Note: the PDK is modified. The flow below ran on IHP SG13G2 with a modified .lib file, in which the cells' delays, pin capacitances and power were randomly rescaled. The results are therefore not those of the original IHP SG13G2. The other PDK files (.lef, .gds, wire RC) are unchanged.

## src/rtl/spi_ss_router.sv

```systemverilog
// spi_ss_router
// Registered N-channel SPI router between one SPI master and N_CH slaves.
// The master's SS/SCLK/MOSI are fanned out to the currently selected slave
// and that slave's MISO is returned, all through one register stage.
// The selected channel changes through a valid/ready handshake. A change is
// only accepted while the bus is idle and the post-frame guard interval has
// elapsed, so a slave never sees a truncated frame or a glitching select.
//
// Ports
//   clk, rst_n        : rising-edge clock, asynchronous active-low reset
//   sel_valid/sel_in  : channel selection request and requested index
//   sel_ready         : router can accept a selection this cycle
//   sel_err           : one-cycle pulse after an out-of-range index is accepted
//   cur_sel           : currently routed channel
//   busy              : frame in progress or guard interval running
//   m_ss_n/m_sclk/m_mosi/m_miso : master side of the SPI bus
//   s_ss_n/s_sclk/s_mosi/s_miso : per-slave SPI buses, one bit per channel
module spi_ss_router #(
    parameter int   N_CH  = 4,
    parameter int   SEL_W = $clog2(N_CH),
    parameter int   GUARD = 2,
    parameter logic CPOL  = 1'b0
) (
    input  logic             clk,
    input  logic             rst_n,
    input  logic             sel_valid,
    input  logic [SEL_W-1:0] sel_in,
    output logic             sel_ready,
    output logic             sel_err,
    output logic [SEL_W-1:0] cur_sel,
    output logic             busy,
    input  logic             m_ss_n,
    input  logic             m_sclk,
    input  logic             m_mosi,
    output logic             m_miso,
    output logic [N_CH-1:0]  s_ss_n,
    output logic [N_CH-1:0]  s_sclk,
    output logic [N_CH-1:0]  s_mosi,
    input  logic [N_CH-1:0]  s_miso
);

    // The counter only ever needs to reach GUARD; one spare bit keeps the
    // width legal when GUARD is 0.
    localparam int CNT_W = $clog2(GUARD + 2);
    localparam logic [CNT_W-1:0] GUARD_C = CNT_W'(GUARD);
    localparam logic [SEL_W:0]   N_CH_C  = (SEL_W + 1)'(N_CH);

    typedef enum logic [1:0] {
        ST_IDLE,
        ST_ACTIVE,
        ST_GUARD
    } state_t;

    state_t            state;
    state_t            state_nxt;
    logic [CNT_W-1:0]  cnt;
    logic [CNT_W-1:0]  cnt_nxt;
    logic              xfer;
    logic              sel_ok;
    logic [N_CH-1:0]   ss_nxt;
    logic [N_CH-1:0]   sclk_nxt;
    logic [N_CH-1:0]   mosi_nxt;
    logic              miso_nxt;

    // Frame-tracking state register and guard counter.
    always_ff @(posedge clk or negedge rst_n) begin
        if (!rst_n) begin
            state <= ST_IDLE;
            cnt   <= '0;
        end else begin
            state <= state_nxt;
            cnt   <= cnt_nxt;
        end
    end

    // Next-state logic: a frame runs while m_ss_n is low, then the guard
    // counter must see GUARD consecutive idle cycles before returning to
    // IDLE. A new frame during the guard simply resumes ACTIVE on the same
    // channel because cur_sel cannot change outside IDLE.
    always_comb begin
        state_nxt = state;
        cnt_nxt   = cnt;
        case (state)
            ST_IDLE: begin
                if (!m_ss_n) begin
                    state_nxt = ST_ACTIVE;
                    cnt_nxt   = '0;
                end
            end
            ST_ACTIVE: begin
                if (m_ss_n) begin
                    if (GUARD == 0) begin
                        state_nxt = ST_IDLE;
                        cnt_nxt   = '0;
                    end else begin
                        state_nxt = ST_GUARD;
                        cnt_nxt   = CNT_W'(1);
                    end
                end
            end
            ST_GUARD: begin
                if (!m_ss_n) begin
                    state_nxt = ST_ACTIVE;
                    cnt_nxt   = '0;
                end else if (cnt >= GUARD_C) begin
                    state_nxt = ST_IDLE;
                    cnt_nxt   = '0;
                end else begin
                    cnt_nxt   = cnt + CNT_W'(1);
                end
            end
            default: begin
                state_nxt = ST_IDLE;
                cnt_nxt   = '0;
            end
        endcase
    end

    // Ready requires m_ss_n high as well as IDLE, so a request arriving in
    // the same cycle a frame starts stays pending and the frame keeps the
    // old channel.
    assign sel_ready = (state == ST_IDLE) && m_ss_n;
    assign busy      = (state != ST_IDLE);
    assign xfer      = sel_valid && sel_ready;
    assign sel_ok    = ({1'b0, sel_in} < N_CH_C);

    // Selection register and out-of-range error pulse.
    always_ff @(posedge clk or negedge rst_n) begin
        if (!rst_n) begin
            cur_sel <= '0;
            sel_err <= 1'b0;
        end else begin
            sel_err <= xfer && !sel_ok;
            if (xfer && sel_ok) begin
                cur_sel <= sel_in;
            end
        end
    end

    // Routing decode: only the selected channel follows the master, every
    // other channel is held at its idle levels.
    always_comb begin
        ss_nxt   = '1;
        sclk_nxt = {N_CH{CPOL}};
        mosi_nxt = '0;
        for (int k = 0; k < N_CH; k++) begin
            if (cur_sel == SEL_W'(k)) begin
                ss_nxt[k]   = m_ss_n;
                sclk_nxt[k] = m_sclk;
                mosi_nxt[k] = m_mosi;
            end
        end
        miso_nxt = (busy || !m_ss_n) ? s_miso[cur_sel] : 1'b0;
    end

    // Output register stage. The asynchronous reset releases every slave
    // select immediately, abandoning any frame in flight.
    always_ff @(posedge clk or negedge rst_n) begin
        if (!rst_n) begin
            s_ss_n <= '1;
            s_sclk <= {N_CH{CPOL}};
            s_mosi <= '0;
            m_miso <= 1'b0;
        end else begin
            s_ss_n <= ss_nxt;
            s_sclk <= sclk_nxt;
            s_mosi <= mosi_nxt;
            m_miso <= miso_nxt;
        end
    end

endmodule
```

## config.mk

```make
export PLATFORM = ihp-sg13g2
export DESIGN_NAME = spi_ss_router
export DESIGN_NICKNAME = d
export VERILOG_FILES = /design/src/rtl/spi_ss_router.sv
export SDC_FILE = /design/constraint.sdc
export NUM_CORES = 1
export LEC_CHECK = 0
export BUFFER_PORTS_ARGS = -buffer_cell sg13g2_buf_2
export CAP_MARGIN = 20
export CELL_PAD_IN_SITES_DETAIL_PLACEMENT = 0
export CELL_PAD_IN_SITES_GLOBAL_PLACEMENT = 1
export CORE_UTILIZATION = 35
export CTS_CLUSTER_DIAMETER = 80
export DETAILED_ROUTE_END_ITERATION = 8
export GPL_ROUTABILITY_DRIVEN = 0
export LIB_FILES = /design/modified/sg13g2_stdcell_typ_1p20V_25C.lib
export PLACE_DENSITY = 0.77
export SETUP_SLACK_MARGIN = 0.1
export SLEW_MARGIN = 20
export SYNTH_ARGS = -nofsm -noshare
export SYNTH_HDL_FRONTEND = slang
export SYNTH_SLANG_ARGS = --single-unit
```

## constraint.sdc

```tcl
create_clock -name clk -period 1.6 [get_ports clk]
set_input_delay 0 -clock clk [delete_from_list [all_inputs] [get_ports clk]]
set_output_delay 0 -clock clk [all_outputs]
set_load 0.05 [all_outputs]
```

## ihp-sg13g2_excerpts/config.mk

```make
# Some lines of ihp-sg13g2/config.mk
# The design's config.mk overrides what is set with ?=.
export DONT_USE_CELLS += \
sg13g2_lgcp_1 \
sg13g2_sighold \
sg13g2_slgcp_1 \
sg13g2_dfrbp_2
export MIN_ROUTING_LAYER    ?= Metal2
export MAX_ROUTING_LAYER    ?= Metal5
```

## ihp-sg13g2_excerpts/tech.lef

```lef
# Some lines of ihp-sg13g2/lef/sg13g2_tech.lef
LAYER Metal1
  TYPE ROUTING ;
  DIRECTION HORIZONTAL ;
  PITCH 0.42 ;
  WIDTH 0.16 ;
END Metal1
LAYER Metal2
  TYPE ROUTING ;
  DIRECTION VERTICAL ;
  PITCH 0.48 ;
  WIDTH 0.20 ;
END Metal2
LAYER Metal3
  TYPE ROUTING ;
  DIRECTION HORIZONTAL ;
  PITCH 0.42 ;
  WIDTH 0.20 ;
END Metal3
LAYER Metal4
  TYPE ROUTING ;
  DIRECTION VERTICAL ;
  PITCH 0.48 ;
  WIDTH 0.20 ;
END Metal4
LAYER Metal5
  TYPE ROUTING ;
  DIRECTION HORIZONTAL ;
  PITCH 0.42 ;
  WIDTH 0.20 ;
END Metal5
# Some lines of ihp-sg13g2/lef/sg13g2_stdcell.lef
SITE CoreSite
  CLASS CORE ;
  SIZE 0.48 BY 3.78 ;
END CoreSite
```

## ihp-sg13g2_excerpts/setRC.tcl

```tcl
# Some lines of ihp-sg13g2/setRC.tcl
# kohm/um and pF/um, for estimates until the routed wires are extracted.
set_layer_rc -layer Metal2 -resistance 2.53519E-03 -capacitance 1.69121E-04
set_layer_rc -layer Metal3 -resistance 1.54329E-03 -capacitance 1.82832E-04
set_layer_rc -layer Metal4 -resistance 6.31424E-04 -capacitance 1.66454E-04
set_layer_rc -layer Metal5 -resistance 6.84051E-04 -capacitance 8.57431E-05
set_wire_rc -signal -resistance 2.07259E-03 -capacitance 1.73072E-04
set_wire_rc -clock -resistance 2.48603E-03 -capacitance 1.44812E-04
```

## ihp-sg13g2_excerpts/modified/cells.lib

```liberty
/* Modified .lib (not the original IHP SG13G2 values) */
/* Excerpt of the modified library that the flow read. It holds, for a selection of cell families,
   the type with the most instances after synthesis of the first run. It also covers part of the
   worst setup path after synthesis of the first run. Some of that path's arcs have their delay
   table, with only the index points near the path's slews and loads. Where several tables fit an
   arc's edges, the slowest sets its delay; tables that set no delay on this path are left out. The
   other tables are samples, cut to their first index points. Everything else is left out. */
/* /design/modified/sg13g2_stdcell_typ_1p20V_25C.lib (modified) */
library (sg13g2_stdcell_typ_1p20V_25C) {
  delay_model : table_lookup;
  capacitive_load_unit (1,pf);
  leakage_power_unit : "1pW";
  time_unit : "1ns";
  voltage_unit : "1V";
  nom_voltage : 1.2;
  power_lut_template (POWER_7x7ds1) {
    variable_1 : input_transition_time;
    variable_2 : total_output_net_capacitance;
  }
  lu_table_template (TIMING_DELAY_7x7ds1) {
    variable_1 : input_net_transition;
    variable_2 : total_output_net_capacitance;
  }
  power_lut_template (passive_POWER_7x1ds1) {
    variable_1 : input_transition_time;
  }
  cell (sg13g2_a21o_1) {
    area : 12.7008;
    cell_leakage_power : 272.269;
    pin (X) {
      direction : "output";
      function : "((A1*A2)+B1)";
      timing () {
        related_pin : "A1";
        timing_sense : positive_unate;
        timing_type : combinational;
        cell_rise (TIMING_DELAY_7x7ds1) {
          index_1 ("0.0186, 0.0966");
          index_2 ("0.001, 0.0234, 0.039");
          values ( \
            "0.0726918, 0.136314, 0.175926", \
            "0.104979, 0.168713, 0.208306" \
          );
        }
      }
    }
    pin (A1) {
      direction : "input";
      capacitance : 0.00328827;
      rise_capacitance : 0.00327908;
      fall_capacitance : 0.00329748;
    }
    pin (A2) {
      direction : "input";
      capacitance : 0.00339688;
      rise_capacitance : 0.00345018;
      fall_capacitance : 0.00334357;
    }
    pin (B1) {
      direction : "input";
      capacitance : 0.00318427;
      rise_capacitance : 0.00326211;
      fall_capacitance : 0.00310645;
    }
  }
  cell (sg13g2_and2_1) {
    area : 9.072;
    cell_leakage_power : 165.132;
    pin (X) {
      direction : "output";
      function : "(A*B)";
      timing () {
        related_pin : "A";
        timing_sense : positive_unate;
        timing_type : combinational;
        cell_rise (TIMING_DELAY_7x7ds1) {
          index_1 ("0.0186, 0.0966");
          index_2 ("0.001, 0.0234");
          values ( \
            "0.0570158, 0.116171", \
            "0.084699, 0.144691" \
          );
        }
      }
      internal_power () {
        related_pin : "B";
        rise_power (POWER_7x7ds1) {
          index_1 ("0.0186, 0.0966, 0.174");
          index_2 ("0.001, 0.0234");
          values ( \
            "0.00818467, 0.00860622", \
            "0.00792645, 0.00830381", \
            "0.00787941, 0.00819397" \
          );
        }
      }
    }
    pin (A) {
      direction : "input";
      capacitance : 0.00274596;
      rise_capacitance : 0.00274792;
      fall_capacitance : 0.002744;
    }
    pin (B) {
      direction : "input";
      capacitance : 0.00273901;
      rise_capacitance : 0.00279666;
      fall_capacitance : 0.00268136;
    }
  }
  cell (sg13g2_buf_1) {
    area : 7.2576;
    cell_leakage_power : 135.69;
    pin (X) {
      direction : "output";
      function : "A";
    }
    pin (A) {
      direction : "input";
      capacitance : 0.00244446;
      rise_capacitance : 0.00247615;
      fall_capacitance : 0.00241277;
    }
  }
  cell (sg13g2_buf_2) {
    area : 9.072;
    pin (X) {
      direction : "output";
      function : "A";
      timing () {
        related_pin : "A";
        timing_sense : positive_unate;
        timing_type : combinational;
        cell_rise (TIMING_DELAY_7x7ds1) {
          index_1 ("0.174, 0.3294");
          index_2 ("0.001, 0.0468");
          values ( \
            "0.0918317, 0.148535", \
            "0.119178, 0.179179" \
          );
        }
      }
    }
    pin (A) {
      direction : "input";
      capacitance : 0.0028288;
      rise_capacitance : 0.00287604;
      fall_capacitance : 0.00278156;
    }
  }
  cell (sg13g2_dfrbpq_1) {
    area : 48.9888;
    cell_leakage_power : 684.091;
    pin (Q) {
      direction : "output";
      function : "IQ";
      timing () {
        related_pin : "CLK";
        timing_sense : non_unate;
        timing_type : rising_edge;
        cell_rise (TIMING_DELAY_7x7ds1) {
          index_1 ("0.0186, 0.0966");
          index_2 ("0.039, 0.0648");
          values ( \
            "0.294008, 0.373784", \
            "0.336479, 0.415857" \
          );
        }
      }
    }
    pin (CLK) {
      direction : "input";
      capacitance : 0.00360058;
      rise_capacitance : 0.00386016;
      fall_capacitance : 0.00329775;
      internal_power () {
        rise_power (passive_POWER_7x1ds1) {
          index_1 ("0.0186, 0.0966");
          values ( \
            "0.0141399, 0.0136454" \
          );
        }
      }
    }
    pin (D) {
      direction : "input";
      capacitance : 0.00184551;
      rise_capacitance : 0.00183239;
      fall_capacitance : 0.00185864;
    }
    pin (RESET_B) {
      direction : "input";
      capacitance : 0.00661266;
      rise_capacitance : 0.00662557;
      fall_capacitance : 0.00660189;
    }
    ff (IQ,IQN) {
      clear : "RESET_B'";
      clocked_on : "CLK";
      next_state : "D";
    }
  }
  cell (sg13g2_inv_1) {
    area : 5.4432;
    cell_leakage_power : 85.6844;
    pin (Y) {
      direction : "output";
      function : "!(A)";
      timing () {
        related_pin : "A";
        timing_sense : negative_unate;
        timing_type : combinational;
        cell_rise (TIMING_DELAY_7x7ds1) {
          index_1 ("0.0186, 0.0966");
          index_2 ("0.001, 0.0234, 0.039");
          values ( \
            "0.0178913, 0.0738603, 0.111479", \
            "0.0346551, 0.11082, 0.149938" \
          );
        }
      }
    }
    pin (A) {
      direction : "input";
      capacitance : 0.00298215;
      rise_capacitance : 0.00303597;
      fall_capacitance : 0.00292834;
    }
  }
  cell (sg13g2_mux2_1) {
    area : 18.144;
    cell_leakage_power : 201.998;
    pin (X) {
      direction : "output";
      function : "(!S*A0)+(S*A1)";
    }
    pin (A0) {
      direction : "input";
      capacitance : 0.00350349;
      rise_capacitance : 0.00355699;
      fall_capacitance : 0.00344998;
    }
    pin (A1) {
      direction : "input";
      capacitance : 0.00363461;
      rise_capacitance : 0.00368789;
      fall_capacitance : 0.00358132;
    }
    pin (S) {
      direction : "input";
      capacitance : 0.00636339;
      rise_capacitance : 0.0064217;
      fall_capacitance : 0.00630508;
    }
  }
  cell (sg13g2_mux4_1) {
    area : 38.1024;
    pin (X) {
      direction : "output";
      function : "(A0*(!S0*!S1))+(A1*(S0*!S1))+(A2*(!S0*S1))+(A3*(S0*S1))";
      timing () {
        related_pin : "S0";
        timing_sense : negative_unate;
        timing_type : combinational;
        when : "(A2 * !A3 * S1)";
        cell_fall (TIMING_DELAY_7x7ds1) {
          index_1 ("0.0186, 0.0966");
          index_2 ("0.001, 0.0234");
          values ( \
            "0.241595, 0.341966", \
            "0.290691, 0.390886" \
          );
        }
      }
    }
    pin (A0) {
      direction : "input";
      capacitance : 0.00350582;
      rise_capacitance : 0.00356061;
      fall_capacitance : 0.00345104;
    }
    pin (A1) {
      direction : "input";
      capacitance : 0.00347727;
      rise_capacitance : 0.00352869;
      fall_capacitance : 0.00342586;
    }
    pin (A2) {
      direction : "input";
      capacitance : 0.00350412;
      rise_capacitance : 0.00355673;
      fall_capacitance : 0.00345152;
    }
    pin (A3) {
      direction : "input";
      capacitance : 0.00358194;
      rise_capacitance : 0.00363307;
      fall_capacitance : 0.0035308;
    }
    pin (S0) {
      direction : "input";
      capacitance : 0.0103935;
      rise_capacitance : 0.0123866;
      fall_capacitance : 0.00840029;
    }
    pin (S1) {
      direction : "input";
      capacitance : 0.00632274;
      rise_capacitance : 0.00639236;
      fall_capacitance : 0.00625313;
    }
  }
  cell (sg13g2_nand3_1) {
    area : 9.072;
    cell_leakage_power : 68.0041;
    pin (Y) {
      direction : "output";
      function : "!(A*B*C)";
      timing () {
        related_pin : "A";
        timing_sense : negative_unate;
        timing_type : combinational;
        cell_rise (TIMING_DELAY_7x7ds1) {
          index_1 ("0.0186, 0.0966, 0.174");
          index_2 ("0.001, 0.0234, 0.039");
          values ( \
            "0.0294614, 0.102795, 0.15252", \
            "0.0566883, 0.152223, 0.203547", \
            "0.0701989, 0.191501, 0.248739" \
          );
        }
      }
    }
    pin (A) {
      direction : "input";
      capacitance : 0.00276458;
      rise_capacitance : 0.00279911;
      fall_capacitance : 0.00273005;
    }
    pin (B) {
      direction : "input";
      capacitance : 0.00288911;
      rise_capacitance : 0.00299031;
      fall_capacitance : 0.00278791;
    }
    pin (C) {
      direction : "input";
      capacitance : 0.00286;
      rise_capacitance : 0.00297624;
      fall_capacitance : 0.00274377;
    }
  }
  cell (sg13g2_nor2b_1) {
    area : 9.072;
    cell_leakage_power : 220.136;
    pin (Y) {
      direction : "output";
      function : "!(A+!B_N)";
      timing () {
        related_pin : "B_N";
        timing_sense : positive_unate;
        timing_type : combinational;
        cell_fall (TIMING_DELAY_7x7ds1) {
          index_1 ("0.0186, 0.0966");
          index_2 ("0.001, 0.0234");
          values ( \
            "0.0565716, 0.108402", \
            "0.0886308, 0.141595" \
          );
        }
      }
      internal_power () {
        related_pin : "B_N";
        rise_power (POWER_7x7ds1) {
          index_1 ("0.0186, 0.0966, 0.174");
          index_2 ("0.001, 0.0234, 0.039");
          values ( \
            "0.00571925, 0.00593849, 0.00592284", \
            "0.00558866, 0.00586928, 0.00599208", \
            "0.00554494, 0.0058027, 0.00581164" \
          );
        }
      }
    }
    pin (A) {
      direction : "input";
      capacitance : 0.00321583;
      rise_capacitance : 0.00329712;
      fall_capacitance : 0.00313454;
    }
    pin (B_N) {
      direction : "input";
      capacitance : 0.00249252;
      rise_capacitance : 0.00252574;
      fall_capacitance : 0.00245931;
    }
  }
  cell (sg13g2_o21ai_1) {
    area : 9.072;
    cell_leakage_power : 201.358;
    pin (Y) {
      direction : "output";
      function : "!((A1+A2)*B1)";
      timing () {
        related_pin : "A1";
        timing_sense : negative_unate;
        timing_type : combinational;
        cell_rise (TIMING_DELAY_7x7ds1) {
          index_1 ("0.0186, 0.0966, 0.174");
          index_2 ("0.001, 0.0234");
          values ( \
            "0.0614942, 0.205737", \
            "0.0877204, 0.235549", \
            "0.104773, 0.261064" \
          );
        }
      }
    }
    pin (A1) {
      direction : "input";
      capacitance : 0.00411329;
      rise_capacitance : 0.0042263;
      fall_capacitance : 0.00400028;
    }
    pin (A2) {
      direction : "input";
      capacitance : 0.00407553;
      rise_capacitance : 0.0043036;
      fall_capacitance : 0.00384747;
    }
    pin (B1) {
      direction : "input";
      capacitance : 0.00391575;
      rise_capacitance : 0.00402554;
      fall_capacitance : 0.00380596;
    }
  }
  cell (sg13g2_tielo) {
    area : 7.2576;
    cell_leakage_power : 86.1935;
    pin (L_LO) {
      direction : "output";
      function : "0";
    }
  }
  cell (sg13g2_xor2_1) {
    area : 14.5152;
    cell_leakage_power : 170.032;
    pin (X) {
      direction : "output";
      function : "(A^B)";
      timing () {
        related_pin : "A";
        timing_sense : non_unate;
        timing_type : combinational;
        cell_rise (TIMING_DELAY_7x7ds1) {
          index_1 ("0.0186, 0.0966");
          index_2 ("0.001, 0.0234, 0.039");
          values ( \
            "0.0816294, 0.265027, 0.390636", \
            "0.121402, 0.311036, 0.437054" \
          );
        }
      }
    }
    pin (A) {
      direction : "input";
      capacitance : 0.00505584;
      rise_capacitance : 0.00511601;
      fall_capacitance : 0.00499565;
    }
    pin (B) {
      direction : "input";
      capacitance : 0.00451934;
      rise_capacitance : 0.00459076;
      fall_capacitance : 0.00444792;
    }
  }
}
```

(results with the modified .lib)
== Word level (Yosys, flattened, before mapping) ==
Cells that the tools add are included.

* Add/subtract/negate cells: 1
* Magnitude comparators: 2
* Eq/ne operators: 8
* Mux-type cells: 25
* Reductions and logical operators: 9

{| class="wikitable"
|+ Operator list
! cell !! number
|-
| 2-bit 2-to-1 mux || 8
|-
| 1-bit 2-to-1 mux || 14
|-
| 2-bit one-hot mux with 3 select lines || 2
|-
| 2-bit equality test (second input constant) || 3
|-
| 2-bit by 1-bit equality test with 1-bit output (second input constant) || 2
|-
| 2-bit logical NOT || 2
|-
| 2-bit != test (second input constant) || 2
|-
| 2-bit by 3-bit < comparator with 1-bit output (second input constant) || 1
|-
| 3-bit != test (second input constant) || 1
|-
| 3-bit AND reduction || 1
|-
| 2-bit by 1-bit adder with 2-bit output (second input constant) || 1
|-
| 1-bit binary-select mux with 2-bit select || 1
|-
| 2-bit greater-or-equal comparator (second input constant) || 1
|-
| 1-bit logical AND || 2
|-
| 2-bit AND reduction || 1
|-
| 2-bit nonzero test || 1
|-
| 1-bit logical NOT || 1
|-
| 1-bit logical OR || 1
|}

* Flip-flop bits (word level): 19
* Input port bits: 12
* Output and inout port bits: 18
* Word-level logic and storage cells: 52

== Logic depth before layout (Yosys ltp) ==
Gate-level depths: netlist of the first run.

* Word-level depth: 4
* Mapped depth: 4
* Gate-level depth less buffers: 3

== Least setup slack after synthesis of the first run ==
OpenSTA, ideal clock, no wires.

* Path type: reg-to-reg
* From: register cur_sel[1]
* To: register m_miso
* Setup time: 0.139 ns
* Arrival: 0.827 ns
* Required time: 1.461 ns
* Path slack: 0.634 ns
* Cell stages (with the launch flop): 4
* Buffers on the path: 1
* Period minus slack after synthesis: 0.966 ns
* Path through: dfrbpq_1 > buf_2 > mux4_1 > nor2b_1

* Cells in the longest elaborated chain, start to end: 3

{| class="wikitable"
|+ Ends and longest elaborated chain
! item !! line !! RTL
|-
| from (decl) || 30 || <nowiki>output logic [SEL_W-1:0] cur_sel,</nowiki>
|-
| from (signal assigned) || 135 || <nowiki>cur_sel <= sel_in;</nowiki>
|-
| 1-bit binary-select mux with 2-bit select || 153 || <nowiki>miso_nxt = (busy || !m_ss_n) ? s_miso[cur_sel] : 1'b0;</nowiki>
|-
| 1-bit 2-to-1 mux (not written as such) || 153 ||
|-
| 1-bit 2-to-1 mux || 153 ||
|-
| named net miso_nxt || 63 || <nowiki>logic miso_nxt;</nowiki>
|-
| to (signal assigned) || 168 || <nowiki>m_miso <= miso_nxt;</nowiki>
|-
| to (decl) || 35 || <nowiki>output logic m_miso,</nowiki>
|}

The timed path passes the listed nets, and every way through them passes these cells. The select of a mux whose other input is x is not followed.
A chain may end at the register's enable or synchronous reset.

== Worst setup path after layout of the first run ==
* From: register state[1]
* To: register cur_sel[1]

* Cells in the longest elaborated chain, start to end: 3

{| class="wikitable"
|+ Ends and longest elaborated chain
! item !! line !! RTL
|-
| from (decl) || 54 || <nowiki>state_t state;</nowiki>
|-
| from (signal assigned) || 71 || <nowiki>state <= state_nxt;</nowiki>
|-
| 2-bit logical NOT || 122 || <nowiki>assign sel_ready = (state == ST_IDLE) && m_ss_n;</nowiki>
|-
| 1-bit logical AND || 122 ||
|-
| 1-bit logical AND || 124 || <nowiki>assign xfer = sel_valid && sel_ready;</nowiki>
|}

Every way passes these cells.

== The excerpt's cells in the synthesized netlist of the first run ==
{| class="wikitable"
|+ Instances and area
! cell type !! number !! total area (sq um)
|-
| dfrbpq_1 || 19 || 930.8
|-
| and2_1 || 8 || 72.6
|-
| inv_1 || 6 || 32.7
|-
| nor2b_1 || 5 || 45.4
|-
| o21ai_1 || 3 || 27.2
|-
| buf_1 || 3 || 21.8
|-
| mux2_1 || 2 || 36.3
|-
| nand3_1 || 2 || 18.1
|-
| mux4_1 || 1 || 38.1
|-
| xor2_1 || 1 || 14.5
|-
| a21o_1 || 1 || 12.7
|-
| buf_2 || 1 || 9.1
|-
| tielo || 1 || 7.3
|-
| types not in the excerpt (8) || 12 || 123.4
|-
| all cells || 65 || 1389.8
|}

== Slew, load and delay along the worst setup path after synthesis of the first run ==
OpenSTA, ideal clock, no wires.

* Path type: reg-to-reg
* Clock arrival at the launching flip-flop: 0.0000 ns

{| class="wikitable"
|+ Arc by arc
! cell type !! pins !! edge in and out !! input slew (ns) !! load capacitance (pF) !! arc delay (ns)
|-
| dfrbpq_1 || CLK -> Q || rise -> rise || 0.0000 || 0.0529 || 0.3268
|-
| buf_2 || A -> X || rise -> rise || 0.2456 || 0.0370 || 0.1501
|-
| mux4_1 || S0 -> X || rise -> fall || 0.0696 || 0.0025 || 0.2803
|-
| nor2b_1 || B_N -> Y || fall -> fall || 0.0458 || 0.0019 || 0.0697
|}

* Arrival: 0.8270 ns
* Required time: 1.4607 ns
* Path slack: 0.6337 ns

(results with the modified .lib)
==> results of run 1 <==
-- synthesized netlist by cell type, drive strengths merged --
| cell | n | share of area, % |
|---|---|---|
| inv | 6 | 2.3 |
| dfrbpq | 19 | 67 |
| a21o | 1 | 0.91 |
| mux4 | 1 | 2.7 |
| nand3 | 2 | 1.3 |
| nor2 | 4 | 2.3 |
| xor2 | 1 | 1.0 |
| nor3 | 1 | 0.65 |
| nand2 | 2 | 1.0 |
| a21oi | 1 | 0.65 |
| mux2 | 3 | 4.0 |
| tielo | 1 | 0.52 |
| and3 | 2 | 1.8 |
| buf | 4 | 2.2 |
| and2 | 8 | 5.2 |
| nor2b | 5 | 3.3 |
| nand3b | 1 | 0.91 |
| o21ai | 3 | 2.0 |
-- worst min path at each step --
stage | depth (start not counted) | end | slack, ns | from
after floorplan | 1 | s_mosi[0] | 0.08 | m_mosi
after global placement | 2 | s_ss_n[3] | 0.14 | m_ss_n
after detailed placement | 2 | s_ss_n[3] | 0.14 | m_ss_n
after CTS | 2 | cur_sel[0] | 0.06 | sel_in[0]
after global routing | 2 | cur_sel[1] | 0.05 | sel_in[1]
final | 2 | cur_sel[0] | 0.06 | sel_in[0]
-- critical path, stage by stage (launching register included) --
cell      delay [ns]
dfrbpq_1        0.26
nor2_2          0.10
nand3_1         0.18
mux2_1          0.21
-- registers in the layout, summed over array words and instances (netlist names) --
name,count
m_miso,1
state,2
cnt,2
s_ss_n,4
cur_sel,2
s_mosi,4
s_sclk,4
-- stage by stage --
step	hold WS, ns	instance area [um^2]	power, mW
detailed placement	0.141	1650	1.24
floorplan	0.0842	1390	1.16
finish	0.0619	1760	1.41
global placement	0.139	1650	1.23
CTS	0.0574	1760	1.42
global route	0.0460	1760	1.46
-- layout make-up --
type / count / area share (%)
flip-flops and latches: 19 / 52.9
multi-input cells: 35 / 22.1
repair buffers: 36 / 19.3
clock buffers: 6 / 3.41
inverters: 6 / 1.86
tie cells: 1 / 0.413
-- power by group through the flow --
stage | combinational, mW | sequential (mW) | clock, mW
finish | 0.264 | 0.961 | 0.182
global route | 0.282 | 0.967 | 0.209
CTS | 0.268 | 0.962 | 0.188
detailed placement | 0.264 | 0.973 | 0
global placement | 0.263 | 0.971 | 0
floorplan | 0.125 | 1.04 | 0
-- timing repair --
item,4_1_cts,5_1_grt
hold buffers,3,0
setup buffers,0,0
endpoints found under the hold margin,8,0
endpoints found under the setup margin,0,0
-- cells by family (layout without fill, tap and decap cells) --
family / Yosys count / after routing / share of synthesized area, %
AND/OR/NAND/NOR: 25 / 25 / 16.6
flip-flops: 19 / 19 / 67.0
AO/OA/AOI/OAI: 5 / 5 / 3.52
multiplexers: 4 / 4 / 6.79
buffers and inverters: 10 / 48 / 4.57
other: 1 / 1 / 0.522
XOR/XNOR: 1 / 1 / 1.04
-- per-layer routing --
layer   GRT usage, %  share of wire [%]  wire, um
Metal5             0                  0         0
Metal4             0               0.23         5
Metal3          6.27                 51      1130
Metal2          8.38                 49      1070
==> results.json, run 1 <==
{
  "clkSlewWorstSetupHoldPaths_ns": 0.05,
  "fmax_mhz": 1130,
  "numCtsBuffers": 5,
  "die_h_um": 98.0,
  "num_vias": 492,
  "cp.required_ns": 1.62,
  "cp-start-kind": "flop",
  "grt.total_usage_pct": 3.60,
  "multi_input_area_um2": 388,
  "synth_seq_cells": 19,
  "peakVddDrop_mv": 2.38,
  "die_w_um": 98.0,
  "initial_core_util_pct": 36.8,
  "mostFrequentLayoutCell": "buf_2",
  "rrSetupSlack_ns": 0.71,
  "grt_pass1_wl_mm": 3.46,
  "antenna_found_initial": 0,
  "port_buffers": 28,
  "final.setup.worst_slack_ns": 0.712,
  "dr.pass1.iters": 2,
  "yosys_warnings": 1,
  "synthDistinctLibCells": 21,
  "r2r_start": "state[1]",
  "syn_area_um2": 1390,
  "finClkSkew_ns": 0.00463,
  "n_fill_cell": 223,
  "p_sw_uw": 304,
  "diodes": 0,
  "register_area_um2": 931,
  "overflow": 0,
  "p_int_mw": 1.10,
  "dp.cells": 94,
  "post_cts_resize_count": 0,
  "insertion_delay_ns": 0.15,
  "wirelength_mm": 2.20,
  "rsz0062_at_grt": "no",
  "max_cap_viol_count": 0,
  "crit_arrival_ns": 0.90,
  "htree_levels": 2,
  "hold_class": "in -> reg",
  "post-place-ws_ns": 0.735,
  "first_iter_violations": 21,
  "syn_to_final_growth_pct": 26.5,
  "final_cells": 103,
  "power_density_nw_per_um2": 800,
  "critPathLaunch": "state[1]",
  "maxSlewHeadroom_pct": 92.5,
  "drv_slew": 0,
  "wire_per_inst_um": 21.4,
  "post_route_cells_drive_above_1_share_pct": 35.0,
  "drc": 0,
  "cts_tree": "done",
  "core-area_um2": 3770,
  "drv_fanout": 0,
  "tns_ns": 0,
  "end_kind": "flop",
  "report.final.hold_viol_count": 0,
  "worst_pin_slew_ns": 0.189,
  "final_core_utilization_pct": 46.6,
  "syn_area_per_cell_um2": 21.4,
  "setup_viol": 0,
  "status": "finished clean",
  "final_antenna_net_count": 0,
  "grt_max_degree": 9,
  "layout_min_cycle_time_ns": 0.888,
  "syn_inst": 65,
  "rows": 16,
  "die-area_um2": 9610,
  "r2r_end": "cur_sel[1]",
  "endpoint": "cur_sel[1]",
  "cts-root-buf": "buf_2",
  "reg2reg_depth": 3,
  "clock_path_buffers": 2,
  "seq_power_share_pct": 68.3,
  "p_sw_share_pct": 21.6,
  "power_leakage_nw": 197,
  "pwr-share-clk_pct": 12.9,
  "avgViaCountPerCell": 4.78,
  "grt_pass1_vias": 544,
  "synth_seq_area_share_pct": 67.0,
  "final_cell_mix": "buf_2, dfrbpq_1, and2_1",
  "dp_hpwl_mm": 1.81,
  "pin_count": 30,
  "finalCritPeriodShare_pct": 55.5,
  "fin_nets": 116,
  "n_tap_cell": 0,
  "p_comb_share_pct": 18.8,
  "critPathMaxFanout": 6,
  "clock_sinks": 19,
  "critPathKind": "reg -> reg",
  "syn_nets": 77
}
Note: power is estimated with default switching activity, not from simulation.
==> inputs of run 2 (changes only) <==
PLACE_DENSITY = 0.8   (was 0.77)
clock period = 0.8 ns   (was 1.6 ns; I/O delays follow)
(results with the modified .lib)
==> run 2 against run 1 <==
Flip-flop and latch count stayed put; combinational power is 130% higher; design area is 6.1% higher; critical path depth is 1 higher; die area stayed put; non-clock buffer count is 8 higher; first-iteration DRC count is 95% higher; clock skew is 0.0027 ns lower; highest routed layer unchanged; utilization is 2.8 points higher; global-route usage is 0.58 points higher; clock power is 110% higher.
==> results.json, run 2 (synthesis gave the netlist of run 1 again) <==
{
  "final.setup.worst_slack_ns": 0.0605,
  "worst_pin_slew_ns": 0.159,
  "final_antenna_net_count": 0,
  "num_vias": 555,
  "clock_path_buffers": 2,
  "pin_count": 30,
  "syn_to_final_growth_pct": 34.2,
  "crit_arrival_ns": 0.76,
  "initial_core_util_pct": 36.8,
  "endpoint": "cur_sel[1]",
  "grt_pass1_vias": 589,
  "grt_max_degree": 9,
  "post-place-ws_ns": 0.0552,
  "overflow": 0,
  "finalCritPeriodShare_pct": 92.4,
  "critPathBufInv": 1,
  "layout_min_cycle_time_ns": 0.740,
  "hold_class": "in -> reg",
  "grt.total_usage_pct": 4.18,
  "critPathKind": "reg -> reg",
  "critPathLaunch": "state[0]",
  "largestRegisters": "s_mosi (4), s_sclk (4), s_ss_n (4)",
  "cp.required_ns": 0.82,
  "core-area_um2": 3770,
  "grt_pass1_wl_mm": 4.07,
  "setup_viol": 0,
  "rows": 16,
  "cp-start-kind": "flop",
  "power_leakage_nw": 187,
  "post_route_cells_drive_above_1_share_pct": 44.6,
  "die_h_um": 98.0,
  "cp.depth": 4,
  "cts_tree": "done",
  "maxSlewHeadroom_pct": 93.6,
  "cpLargestDelayFamily": "flip-flops",
  "critPathMaxStageDelay_ns": 0.23,
  "final_cells": 112,
  "critPathMaxFanout": 4,
  "avgViaCountPerCell": 4.96,
  "insertion_delay_ns": 0.15,
  "drv_slew": 0,
  "finClkSkew_ns": 0.00194,
  "wirelength_mm": 2.63,
  "n_tap_cell": 0,
  "r2r_end": "cur_sel[1]",
  "hold_depth": 2,
  "status": "finished clean",
  "final_cell_mix": "buf_2, dfrbpq_1, buf_1",
  "drv_fanout": 0,
  "whs_ns": 0.0133,
  "die-area_um2": 9610,
  "dr.pass1.iters": 4,
  "rrSetupSlack_ns": 0.06,
  "clock_sinks": 19,
  "rsz0062_at_grt": "yes",
  "port_buffers": 28,
  "max_cap_viol_count": 0,
  "report.final.hold_viol_count": 0,
  "clkSlewWorstSetupHoldPaths_ns": 0.05,
  "peakVddDrop_mv": 9.28,
  "slowest_stage": "dfrbpq_2",
  "dp.cells": 97,
  "power_density_nw_per_um2": 1560,
  "reg2reg_depth": 4,
  "first_iter_violations": 41,
  "mostFrequentLayoutCell": "buf_2",
  "fin_nets": 124,
  "path_cells": "nor2_2 > nand3_1 > buf_2 > mux2_1",
  "wire_per_inst_um": 23.4,
  "dp_hpwl_mm": 1.91,
  "numCtsBuffers": 5,
  "die_w_um": 98.0,
  "fmax_mhz": 1350,
  "antenna_found_initial": 0,
  "tns_ns": 0,
  "htree_levels": 2,
  "diodes": 0,
  "power_mw": 2.91,
  "n_fill_cell": 228,
  "r2r_start": "state[0]",
  "cts-root-buf": "buf_2",
  "end_kind": "flop",
  "drc": 0
}
run 2: cell count changes in the layout (fill, tap and decap cells not counted), sizes merged:
cell         before  now
buf              39   49
dlygate4sd3       3    2
run 2: area by class of cell:
type | instances | area, um^2 | share of cell area, %
tie cells | 1 | 7.26 | 0.389
clock buffers | 7 | 67.1 | 3.60
multi-input cells | 35 | 401 | 21.5
flip-flops and latches | 19 | 938 | 50.3
repair buffers | 44 | 419 | 22.5
inverters | 6 | 32.7 | 1.75
run 2: worst min-delay path by stage:
stage	startpoint	to
finish	m_ss_n	state[0]
global route	m_ss_n	s_ss_n[3]
CTS	m_ss_n	state[0]
floorplan	m_mosi	s_mosi[0]
detailed placement	m_mosi	s_mosi[0]
global placement	m_mosi	s_mosi[0]
run 2: timing repair:
item / 4_1_cts / 5_1_grt
gates resized for setup: 4 / 7
hold buffers: 2 / 0
pin swaps: 1 / 2
setup endpoints to repair: 7 / 15
setup buffers: 4 / 2
endpoints found under the hold margin: 4 / 0
run 2: through the flow:
stage | utilization [%] | instance area [um^2]
CTS | 48.4 | 1830
floorplan | - | 1430
finish | 49.4 | 1870
global route | 49.4 | 1870
detailed placement | 44.5 | 1680
global placement | 44.5 | 1680
run 2: power by group:
group	internal (mW)	switching, mW
sequential	1.88	0.0557
combinational	0.233	0.364
clock	0.160	0.226
total	2.27	0.646
run 2: worst register-to-register path, stage delays in order, from the launching register on:
cell and delay [ns]:
dfrbpq_2 0.23, nor2_2 0.06, nand3_1 0.08, buf_2 0.08
mux2_1 0.16
run 2: metal layers:
| metal | share of wire, % | up-vias | track usage [%] | wire length [um] |
|---|---|---|---|---|
| Metal3 | 41 | 8 | 6.07 | 1080 |
| Metal5 | 0 | - | 0 | 0 |
| Metal1 | - | 314 | - | - |
| Metal2 | 58 | 233 | 11.4 | 1520 |
| Metal4 | 1.2 | 0 | 0 | 31 |
==> inputs of run 3 (changes only) <==
CTS_CLUSTER_DIAMETER = not set   (was 80)
PLACE_DENSITY = 0.77   (was 0.8)
clock period = 0.9 ns   (was 0.8 ns; I/O delays follow)
(results with the modified .lib)
==> run 3 against run 2 <==
Sequential power fell by 11%; routed wire length fell by 6.0%; global-route usage barely moved.
==> results.json, run 3 (synthesis gave the netlist of run 1 again) <==
{
  "maxSlewHeadroom_pct": 91.2,
  "drc": 0,
  "final_antenna_net_count": 0,
  "status": "finished clean",
  "avgViaCountPerCell": 4.86,
  "critPathMaxFanout": 5,
  "pin_count": 30,
  "final_cell_mix": "buf_2, dfrbpq_1, buf_1",
  "fin_nets": 123,
  "critPathMaxStageDelay_ns": 0.24,
  "crit_arrival_ns": 0.79,
  "worst_pin_slew_ns": 0.220,
  "layout_min_cycle_time_ns": 0.751,
  "die_h_um": 98.0,
  "whs_ns": 0.0428,
  "post-place-ws_ns": 0.0865,
  "rsz0062_at_grt": "yes",
  "grt_max_degree": 9,
  "first_iter_violations": 25,
  "n_tap_cell": 0,
  "peakVddDrop_mv": 3.94,
  "rrSetupSlack_ns": 0.15,
  "wire_per_inst_um": 22.0,
  "cp.required_ns": 0.94,
  "drv_fanout": 0,
  "die-area_um2": 9610,
  "clock_sinks": 19,
  "path_cells": "buf_1 > mux2_2 > and2_1",
  "report.final.hold_viol_count": 0,
  "mostFrequentLayoutCell": "buf_2",
  "numCtsBuffers": 5,
  "cp-start-kind": "flop",
  "rows": 16,
  "power_density_nw_per_um2": 1400,
  "wirelength_mm": 2.47,
  "clkSlewWorstSetupHoldPaths_ns": 0.06,
  "diodes": 0,
  "max_cap_viol_count": 0,
  "finalCritPeriodShare_pct": 83.5,
  "initial_core_util_pct": 36.8,
  "grt.total_usage_pct": 4.19,
  "core-area_um2": 3770,
  "hold_class": "in -> async",
  "num_vias": 544,
  "port_buffers": 28,
  "power_leakage_nw": 190,
  "clock_path_buffers": 2,
  "post_route_cells_drive_above_1_share_pct": 38.4,
  "htree_levels": 2,
  "drv_slew": 0,
  "dp_hpwl_mm": 1.93,
  "dr.pass1.iters": 3,
  "cts_tree": "done",
  "overflow": 0,
  "largestRegisters": "s_mosi (4), s_sclk (4), s_ss_n (4)",
  "dp.cells": 96,
  "grt_pass1_vias": 578,
  "die_w_um": 98.0,
  "cts-root-buf": "buf_2",
  "setup_viol": 0,
  "tns_ns": 0,
  "fmax_mhz": 1330,
  "grt_pass1_wl_mm": 4.06,
  "final_cells": 112,
  "critPathKind": "reg -> reg",
  "reg2reg_depth": 3,
  "insertion_delay_ns": 0.15,
  "syn_to_final_growth_pct": 32.6,
  "slowest_stage": "mux2_2",
  "finClkSkew_ns": 0.00467,
  "final.setup.worst_slack_ns": 0.149,
  "r2r_end": "state[1]",
  "end_kind": "flop",
  "antenna_found_initial": 0,
  "r2r_start": "state[1]"
}
==> run 3: changes by cell type in the layout (fill, tap and decap cells not counted), sizes merged <==
cell	change
buf	-1
dlygate4sd3	+1
==> run 3: how the worst max path moves through the flow <==
| stage | from | depth (start not counted) | endpoint |
|---|---|---|---|
| 6_report | state[1] | 3 | state[1] |
| 5_1_grt | state[0] | 4 | cur_sel[1] |
| 4_1_cts | state[0] | 4 | cnt[1] |
| 3_5_place_dp | state[0] | 3 | cur_sel[1] |
| 3_3_place_gp | state[0] | 3 | cur_sel[1] |
| 2_1_floorplan | cur_sel[1] | 3 | m_miso |
==> run 3: metrics by stage <==
| step | area [um^2] | total power, mW | util [%] |
|---|---|---|---|
| after floorplan | 1410 | 2.08 | - |
| after global placement | 1670 | 2.20 | 44.2 |
| after detailed placement | 1670 | 2.21 | 44.2 |
| after CTS | 1800 | 2.58 | 47.7 |
| after global routing | 1840 | 2.67 | 48.8 |
| final | 1840 | 2.57 | 48.8 |
==> run 3: report_power, final <==
part / total [mW] / switching (mW) / internal (mW)
combinational: 0.491 / 0.312 / 0.179
clock: 0.372 / 0.218 / 0.153
sequential: 1.71 / 0.0440 / 1.66
==> run 3: layer usage <==
layer / track usage [%] / vias to the layer above / routed length [um]
Metal5: 0 / - / 0
Metal4: 0 / 0 / 0
Metal3: 6.34 / 0 / 1080
Metal2: 11.1 / 232 / 1390
Metal1: - / 312 / -
==> run 3: critical path: cells and delay by family (launching register included) <==
kind,cells,cell delay (ns)
buffers and inverters,1,0.10
flip-flops,1,0.22
multiplexers,1,0.24
AND/OR/NAND/NOR,1,0.07
==> run 3: layout make-up <==
class / count / area [um^2]
tie: 1 / 7.26
inverter: 6 / 32.7
fill: 226 / 1930
multi-input combinational: 35 / 392
sequential: 19 / 938
clock buffer: 8 / 74.4
timing repair buffer: 43 / 399
==> run 3: what timing repair did <==
item / 4_1_cts / 5_1_grt
endpoints found under the setup margin: 2 / 5
setup buffers: 1 / 4
pin swaps: 1 / 6
hold buffers: 3 / 0
resized for setup: 0 / 5
hold endpoints to repair: 8 / 0
